**src/rtl/buff_uart_mm.sv**
```systemverilog
`timescale 1ns/1ps
// Memory-mapped buffered UART with independent RX/TX FIFOs, sticky error flags and RX interrupt.
// Optional even parity on both directions when BUFF_UART_PARITY_EN is defined.
module buff_uart_mm #(
   parameter int unsigned WIDTH          = 8,
   parameter int unsigned RX_DEPTH       = 4,
   parameter int unsigned TX_DEPTH       = 4,
   parameter int unsigned ADDRESS_WIDTH  = 4,
   parameter int unsigned DATA_ADDRESS   = 0,
   parameter int unsigned STATUS_ADDRESS = 1,
   parameter int unsigned BAUD_RATE      = 9600,
   parameter int unsigned CLOCK_FREQ     = 460800
) (
   input  logic                     clk,
   input  logic                     rst,
   input  logic                     rx,
   output logic                     tx,
   input  logic [ADDRESS_WIDTH-1:0] address,
   input  logic                     read_enable,
   input  logic                     write_enable,
   input  logic [WIDTH-1:0]         write_data,
   output logic [WIDTH-1:0]         read_data,
   output logic                     rx_irq
);

   localparam int unsigned DIVISOR = CLOCK_FREQ / BAUD_RATE;
   localparam int unsigned CNT_W   = $clog2(DIVISOR);
   localparam int unsigned BIT_W   = $clog2(WIDTH + 1);
   localparam int unsigned RX_AW   = $clog2(RX_DEPTH);
   localparam int unsigned TX_AW   = $clog2(TX_DEPTH);
   localparam int unsigned RX_PW   = RX_AW + 1;
   localparam int unsigned TX_PW   = TX_AW + 1;

   localparam logic [2:0] S_IDLE   = 3'd0;
   localparam logic [2:0] S_START  = 3'd1;
   localparam logic [2:0] S_DATA   = 3'd2;
   localparam logic [2:0] S_STOP   = 3'd3;
`ifdef BUFF_UART_PARITY_EN
   localparam logic [2:0] S_PARITY = 3'd4;
`endif

   // register bus decode
   logic data_sel, status_sel, rd_data, wr_data, rd_status;
   assign data_sel   = (address == ADDRESS_WIDTH'(DATA_ADDRESS));
   assign status_sel = (address == ADDRESS_WIDTH'(STATUS_ADDRESS));
   assign rd_data    = read_enable && data_sel;
   assign wr_data    = write_enable && data_sel;
   assign rd_status  = read_enable && status_sel;

   // rx pin synchronizer
   logic rx_meta, rx_sync;
   always_ff @(posedge clk or posedge rst) begin
      if (rst) begin
         rx_meta <= 1'b1;
         rx_sync <= 1'b1;
      end else begin
         rx_meta <= rx;
         rx_sync <= rx_meta;
      end
   end

   // TX FIFO
   logic [WIDTH-1:0] tx_mem [TX_DEPTH];
   logic [TX_PW-1:0] tx_wr, tx_rd;
   logic             tx_empty, tx_full, tx_push_c, tx_pop_c, tx_ovf_set_c;
   logic [WIDTH-1:0] tx_head;
   assign tx_empty     = (tx_wr == tx_rd);
   assign tx_full      = ((tx_wr - tx_rd) == TX_PW'(TX_DEPTH));
   assign tx_head      = tx_mem[tx_rd[TX_AW-1:0]];
   assign tx_push_c    = wr_data && (!tx_full || tx_pop_c);
   assign tx_ovf_set_c = wr_data && tx_full && !tx_pop_c;

   always_ff @(posedge clk or posedge rst) begin
      if (rst) begin
         tx_wr <= '0;
         tx_rd <= '0;
      end else begin
         if (tx_push_c) tx_wr <= tx_wr + TX_PW'(1);
         if (tx_pop_c)  tx_rd <= tx_rd + TX_PW'(1);
      end
   end

   always_ff @(posedge clk) begin
      if (tx_push_c) tx_mem[tx_wr[TX_AW-1:0]] <= write_data;
   end

   // TX FSM
   logic [2:0]       tx_state, tx_state_n;
   logic [CNT_W-1:0] tx_cnt, tx_cnt_n;
   logic [BIT_W-1:0] tx_bit, tx_bit_n;
   logic [WIDTH-1:0] tx_shift, tx_shift_n;
   logic             tx_line_c, tx_last, tx_busy;
`ifdef BUFF_UART_PARITY_EN
   logic             tx_par, tx_par_n;
`endif
   assign tx_last = (tx_cnt == CNT_W'(DIVISOR - 1));
   assign tx_busy = (tx_state != S_IDLE);

   always_ff @(posedge clk or posedge rst) begin
      if (rst) begin
         tx_state <= S_IDLE;
         tx_cnt   <= '0;
         tx_bit   <= '0;
         tx_shift <= '0;
         tx       <= 1'b1;
`ifdef BUFF_UART_PARITY_EN
         tx_par   <= 1'b0;
`endif
      end else begin
         tx_state <= tx_state_n;
         tx_cnt   <= tx_cnt_n;
         tx_bit   <= tx_bit_n;
         tx_shift <= tx_shift_n;
         tx       <= tx_line_c;
`ifdef BUFF_UART_PARITY_EN
         tx_par   <= tx_par_n;
`endif
      end
   end

   always_comb begin
      tx_state_n = tx_state;
      tx_cnt_n   = tx_cnt;
      tx_bit_n   = tx_bit;
      tx_shift_n = tx_shift;
      tx_pop_c   = 1'b0;
      tx_line_c  = 1'b1;
`ifdef BUFF_UART_PARITY_EN
      tx_par_n   = tx_par;
`endif
      case (tx_state)
         S_IDLE: begin
            if (!tx_empty) begin
               tx_pop_c   = 1'b1;
               tx_shift_n = tx_head;
               tx_cnt_n   = '0;
               tx_state_n = S_START;
`ifdef BUFF_UART_PARITY_EN
               tx_par_n   = ^tx_head;
`endif
            end
         end
         S_START: begin
            tx_line_c = 1'b0;
            if (tx_last) begin
               tx_cnt_n   = '0;
               tx_bit_n   = '0;
               tx_state_n = S_DATA;
            end else begin
               tx_cnt_n = tx_cnt + CNT_W'(1);
            end
         end
         S_DATA: begin
            tx_line_c = tx_shift[0];
            if (tx_last) begin
               tx_cnt_n   = '0;
               tx_shift_n = tx_shift >> 1;
               tx_bit_n   = tx_bit + BIT_W'(1);
               if (tx_bit == BIT_W'(WIDTH - 1)) begin
`ifdef BUFF_UART_PARITY_EN
                  tx_state_n = S_PARITY;
`else
                  tx_state_n = S_STOP;
`endif
               end
            end else begin
               tx_cnt_n = tx_cnt + CNT_W'(1);
            end
         end
`ifdef BUFF_UART_PARITY_EN
         S_PARITY: begin
            tx_line_c = tx_par;
            if (tx_last) begin
               tx_cnt_n   = '0;
               tx_state_n = S_STOP;
            end else begin
               tx_cnt_n = tx_cnt + CNT_W'(1);
            end
         end
`endif
         S_STOP: begin
            if (tx_last) begin
               tx_cnt_n   = '0;
               tx_state_n = S_IDLE;
            end else begin
               tx_cnt_n = tx_cnt + CNT_W'(1);
            end
         end
         default: tx_state_n = S_IDLE;
      endcase
   end

   // RX FSM
   logic [2:0]       rx_state, rx_state_n;
   logic [CNT_W-1:0] rx_cnt, rx_cnt_n;
   logic [BIT_W-1:0] rx_bit, rx_bit_n;
   logic [WIDTH-1:0] rx_shift, rx_shift_n;
   logic             rx_last, rx_word_c, rx_err_c;
`ifdef BUFF_UART_PARITY_EN
   logic             rx_par_bad, rx_par_bad_n;
`endif
   assign rx_last = (rx_cnt == CNT_W'(DIVISOR - 1));

   always_ff @(posedge clk or posedge rst) begin
      if (rst) begin
         rx_state   <= S_IDLE;
         rx_cnt     <= '0;
         rx_bit     <= '0;
         rx_shift   <= '0;
`ifdef BUFF_UART_PARITY_EN
         rx_par_bad <= 1'b0;
`endif
      end else begin
         rx_state   <= rx_state_n;
         rx_cnt     <= rx_cnt_n;
         rx_bit     <= rx_bit_n;
         rx_shift   <= rx_shift_n;
`ifdef BUFF_UART_PARITY_EN
         rx_par_bad <= rx_par_bad_n;
`endif
      end
   end

   always_comb begin
      rx_state_n   = rx_state;
      rx_cnt_n     = rx_cnt;
      rx_bit_n     = rx_bit;
      rx_shift_n   = rx_shift;
      rx_word_c    = 1'b0;
      rx_err_c     = 1'b0;
`ifdef BUFF_UART_PARITY_EN
      rx_par_bad_n = rx_par_bad;
`endif
      case (rx_state)
         S_IDLE: begin
            if (!rx_sync) begin
               rx_cnt_n   = '0;
               rx_state_n = S_START;
`ifdef BUFF_UART_PARITY_EN
               rx_par_bad_n = 1'b0;
`endif
            end
         end
         S_START: begin
            // mid-start check rejects glitches shorter than half a bit
            if (rx_cnt == CNT_W'(DIVISOR / 2 - 1)) begin
               rx_cnt_n   = '0;
               rx_bit_n   = '0;
               rx_state_n = rx_sync ? S_IDLE : S_DATA;
            end else begin
               rx_cnt_n = rx_cnt + CNT_W'(1);
            end
         end
         S_DATA: begin
            if (rx_last) begin
               rx_cnt_n   = '0;
               rx_shift_n = {rx_sync, rx_shift[WIDTH-1:1]};
               rx_bit_n   = rx_bit + BIT_W'(1);
               if (rx_bit == BIT_W'(WIDTH - 1)) begin
`ifdef BUFF_UART_PARITY_EN
                  rx_state_n = S_PARITY;
`else
                  rx_state_n = S_STOP;
`endif
               end
            end else begin
               rx_cnt_n = rx_cnt + CNT_W'(1);
            end
         end
`ifdef BUFF_UART_PARITY_EN
         S_PARITY: begin
            if (rx_last) begin
               rx_cnt_n     = '0;
               rx_par_bad_n = (^rx_shift) ^ rx_sync;
               rx_state_n   = S_STOP;
            end else begin
               rx_cnt_n = rx_cnt + CNT_W'(1);
            end
         end
`endif
         S_STOP: begin
            if (rx_last) begin
               rx_cnt_n   = '0;
               rx_state_n = S_IDLE;
`ifdef BUFF_UART_PARITY_EN
               if (rx_sync && !rx_par_bad) rx_word_c = 1'b1;
               else                        rx_err_c  = 1'b1;
`else
               if (rx_sync) rx_word_c = 1'b1;
               else         rx_err_c  = 1'b1;
`endif
            end else begin
               rx_cnt_n = rx_cnt + CNT_W'(1);
            end
         end
         default: rx_state_n = S_IDLE;
      endcase
   end

   // RX FIFO: a user pop in the same cycle frees room for the push
   logic [WIDTH-1:0] rx_mem [RX_DEPTH];
   logic [RX_PW-1:0] rx_wr, rx_rd, rx_wr_n, rx_rd_n;
   logic             rx_empty, rx_full, rx_push_c, rx_pop_c, rx_ovf_set_c;
   assign rx_empty     = (rx_wr == rx_rd);
   assign rx_full      = ((rx_wr - rx_rd) == RX_PW'(RX_DEPTH));
   assign rx_pop_c     = rd_data && !rx_empty;
   assign rx_push_c    = rx_word_c && (!rx_full || rx_pop_c);
   assign rx_ovf_set_c = rx_word_c && rx_full && !rx_pop_c;
   assign rx_wr_n      = rx_wr + RX_PW'(rx_push_c);
   assign rx_rd_n      = rx_rd + RX_PW'(rx_pop_c);

   always_ff @(posedge clk) begin
      if (rx_push_c) rx_mem[rx_wr[RX_AW-1:0]] <= rx_shift;
   end

   // sticky flags, read port and interrupt
   logic       rx_ovf, tx_ovf, rx_error;
   logic [7:0] status_c;
   assign status_c = {rx_error, tx_ovf, rx_ovf, tx_busy, tx_full, tx_empty, rx_full, rx_empty};

   always_ff @(posedge clk or posedge rst) begin
      if (rst) begin
         rx_wr     <= '0;
         rx_rd     <= '0;
         rx_ovf    <= 1'b0;
         tx_ovf    <= 1'b0;
         rx_error  <= 1'b0;
         read_data <= '0;
         rx_irq    <= 1'b0;
      end else begin
         rx_wr    <= rx_wr_n;
         rx_rd    <= rx_rd_n;
         rx_irq   <= (rx_wr_n != rx_rd_n);
         rx_ovf   <= (rx_ovf   && !rd_status) || rx_ovf_set_c;
         tx_ovf   <= (tx_ovf   && !rd_status) || tx_ovf_set_c;
         rx_error <= (rx_error && !rd_status) || rx_err_c;
         if (read_enable) begin
            if (data_sel)        read_data <= rx_empty ? '0 : rx_mem[rx_rd[RX_AW-1:0]];
            else if (status_sel) read_data <= WIDTH'(status_c);
            else                 read_data <= '0;
         end
      end
   end

endmodule

```
**config.mk**
```make
export PLATFORM = asap7
export DESIGN_NAME = buff_uart_mm
export DESIGN_NICKNAME = d
export VERILOG_FILES = /design/src/rtl/buff_uart_mm.sv
export SDC_FILE = /design/constraint.sdc
export NUM_CORES = 1
export LEC_CHECK = 0
export ABC_AREA = 1
export BUFFER_PORTS_ARGS = -buffer_cell BUFx2_ASAP7_75t_R
export CAP_MARGIN = 30
export CORE_ASPECT_RATIO = 1.1
export CORE_MARGIN = 1
export CORE_UTILIZATION = 62
export CORNER = TC
export CTS_CLUSTER_SIZE = 28
export DETAILED_ROUTE_END_ITERATION = 12
export GPL_ROUTABILITY_DRIVEN = 1
export PLACE_DENSITY = 0.82
export SETUP_SLACK_MARGIN = 40.0
export SLEW_MARGIN = 20
export SYNTH_ARGS = -nofsm -noshare
export SYNTH_HDL_FRONTEND = slang
export SYNTH_SLANG_ARGS = --single-unit
```
**constraint.sdc**
```tcl
# times in ps, capacitances in fF
create_clock -name clk -period 440 [get_ports clk]
set_input_delay 44 -clock clk [delete_from_list [all_inputs] [get_ports clk]]
set_output_delay 44 -clock clk [all_outputs]
set_load 1 [all_outputs]
```
==> results.json <==
{
  "first_global_vias": 5783,
  "cp_slowest_cell": "DFFASRHQNx1",
  "dp.final_hpwl_um": 1210,
  "dp_cells": 846,
  "fill_cells": 713,
  "hold_viol_final": 0,
  "grt_max_degree": 45,
  "routed_wl_um": 1650,
  "num_io_pins": 27,
  "seqPwrFrac_pct": 36.8,
  "regArea_um2": 44.1,
  "worstSetupPathType": "reg -> reg",
  "hold_class": "in -> async",
  "status": "finished, final reports clean",
  "die_y_um": 15.0,
  "worst-path-max-fanout": 11,
  "root_buffer": "BUFx4",
  "dp_slack_ps": 39.4,
  "startpoint_type": "flop",
  "crit_start": "tx_rd[1]",
  "fin_ws_ps": 65.9,
  "path_buf_inv": 2,
  "path_clk_slew_ps": 14,
  "ant_nets": 0,
  "worst_slew_pin_slew_ps": 209,
  "crit_chain": "INVx2 -> NOR2x1 -> INVx1 -> AND3x1 -> AOI21x1 -> OAI21x1 -> NOR2x2 -> AND2x4 -> OAI21x1",
  "multiInputGateArea_um2": 45.4,
  "critPathMaxStageDelay_ps": 76,
  "place_congestion": 0.556,
  "dr.pass1.iters": 4,
  "setup_viol": 0,
  "cp.required_ps": 508,
  "n_antenna_cell": 0,
  "nNetsFinal": 805,
  "synth-seq-area-share_pct": 46.0,
  "cp_common_cell": "OAI21x1",
  "critPathArrivalTime_ps": 442,
  "reg2reg_depth": 9,
  "fin_crit_sh_pct": 85.0,
  "initialDrtViolationCount": 108,
  "cts_buffers": 17,
  "p_switching_mw": 0.337,
  "fmax_ghz": 2.67,
  "crit_cells": 9,
  "synth-seq-cells": 131,
  "synthArstFlopShare_pct": 51.1,
  "port_buffers": 26,
  "r2r-end": "tx_mem[0][4]",
  "cts_tree": "done",
  "instances_no_fill": 895,
  "core_um2": 149,
  "slew_viol_final": 0,
  "grt_pass1_wl_um": 2700,
  "wl_m4_um": 110,
  "avgSynthCellArea_um2": 0.141,
  "slew_headroom_pct": 34.6,
  "final_util_pct": 73.0,
  "wl_m3_um": 897,
  "num_vias": 6229,
  "wl_per_cell_um": 1.84,
  "row_count": 47,
  "power.total_mw": 1.09,
  "p_sw_share_pct": 30.9,
  "endpoint_kind": "flop",
  "p_comb_share_pct": 25.3,
  "grt_usage_pct": 9.94,
  "die_w_um": 13.8,
  "path_delay_family": "simple AND/OR/NAND/NOR gates",
  "synth_flop_cell": "DFFASRHQNx1",
  "area_growth_pct": 14.0,
  "cp-endpoint": "tx_mem[0][4]",
  "viasPerCell": 6.96,
  "drc": 0,
  "drv_cap": 0,
  "m2_length_um": 601,
  "ys_types": 40,
  "cts.sinks": 131,
  "leakagePower_nw": 90.2,
  "fin_worst_skew_ps": 5.01,
  "rsz0062_at_grt": "no",
  "final.min_clock_period_ps": 374,
  "syn_inst": 677,
  "layout-drive-gt1-share_pct": 19.5,
  "yosys_warnings": 1,
  "p_int_mw": 0.755,
  "cts_max_path_buffers": 2,
  "cts_max_level": 4,
  "p_per_area_mw_per_mm2": 10000,
  "clock_power_share_pct": 37.8,
  "gr-total-overflow": 0,
  "clock_latency_ps": 84,
  "r2r_setup_slack_ps": 66,
  "die_area_um2": 208,
  "synth_area_um2": 95.7,
  "reg2reg_from": "tx_rd[1]",
  "ir_worst_vdd_uv": 3430,
  "setup_tns_ps": 0,
  "initial_utilization_pct": 64.1
}
-- layout by cell type (no fill, tap or decap), drive strengths merged --
master	netlist	routed
OR2	1	1
NOR3	3	3
INV	78	81
OAI22	3	3
AO221	8	8
DFFHQN	64	64
AOI22	7	7
OAI21	28	28
AND2	12	12
AO22	1	1
AO21	117	117
OR4	2	2
AO32	9	9
TIEHI	1	67
NOR2	111	111
OA211	2	2
AOI21	15	15
XNOR2	7	7
NAND2	41	41
AOI221	1	1
BUF	27	82
OR3	9	9
DFFASRHQN	67	67
XOR2	10	10
OA21	19	19
AND3	10	10
AND4	3	3
NAND3	21	21
-- logic make-up after synthesis --
kind of cell | share of synthesized area [%]
compound gates | 22.4
xor+xnor | 2.86
buf+inv | 6.43
flops | 46.0
other cells | 0.0457
simple gates | 22.2
-- power groups by stage --
| stage | Sequential (mW) | Combinational [mW] | Clock, mW |
|---|---|---|---|
| after floorplan | 0.391 | 0.267 | 0 |
| after global placement | 0.408 | 0.268 | 0 |
| after detailed placement | 0.409 | 0.272 | 0 |
| after CTS | 0.401 | 0.275 | 0.415 |
| after global routing | 0.404 | 0.288 | 0.427 |
| final | 0.402 | 0.276 | 0.413 |
-- stage by stage --
step	hold slack [ps]	cell area, µm²
floorplan	33.6	98.6
global placement	47.1	102
detailed placement	48.9	102
CTS	5.70	109
global route	4.13	109
finish	5.91	109
-- routing by layer --
layer	track usage (%)	vias up	part of all wire, %
M1	-	2401	-
M2	21.3	3489	36
M3	21.7	293	54
M4	2.31	46	6.7
M5	2.99	0	2.4
M6	0	0	0
M7	0	-	0
-- how the worst min path moves through the flow --
stage / startpoint / end / slack [ps]
2_1_floorplan: rx / rx_meta / 34
3_3_place_gp: rx_meta / rx_sync / 47
3_5_place_dp: rx_meta / rx_sync / 49
4_1_cts: rst / rx_bit[1] / 6
5_1_grt: write_enable / tx_ovf / 4
6_report: rst / rx_bit[1] / 6
-- final cells by class --
class                           instances  area share, %
Clock buffer                           29           5.37
Inverter                               78           3.31
Multi-Input combinational cell        440           41.6
Tap cell                               94           2.51
Tie cell                               67           2.69
Timing Repair Buffer                   53           3.86
Sequential cell                       131           40.4
Clock inverter                          3          0.214
-- registers in the layout (all words and copies together) (netlist names), 2 cells and up --
register   count
rx_wr          3
rx_shift       8
tx_shift       8
read_data      8
rx_mem        32
tx_state       2
rx_bit         4
tx_wr          3
tx_bit         4
rx_state       2
tx_mem        32
rx_cnt         6
tx_cnt         6
tx_rd          3
rx_rd          3
-- synthesized netlist by cell type, types with 10 or more instances --
cell         count  area share (%)
AO21x1         114              10
NOR2x1         103             9.4
INVx1           73             3.3
DFFASRHQNx1     67              27
DFFHQNx1        64              20
NAND2x1         38             3.5
OAI21x1         28             3.4
NAND3x1         21             3.5
OA21x2          19             2.0
BUFx2           16             1.2
AOI21x1         15             1.8
AND2x2          10            0.91
AND3x1          10            0.91
XOR2x2          10             1.7
-- timing repair --
item,in CTS,in global routing
setup endpoints to repair,3,23
pin swaps,0,1
hold endpoints to repair,27,0
hold buffers,11,0
setup buffers,2,4
resized for setup,0,1
Note: power is estimated with default switching activity, not from simulation.
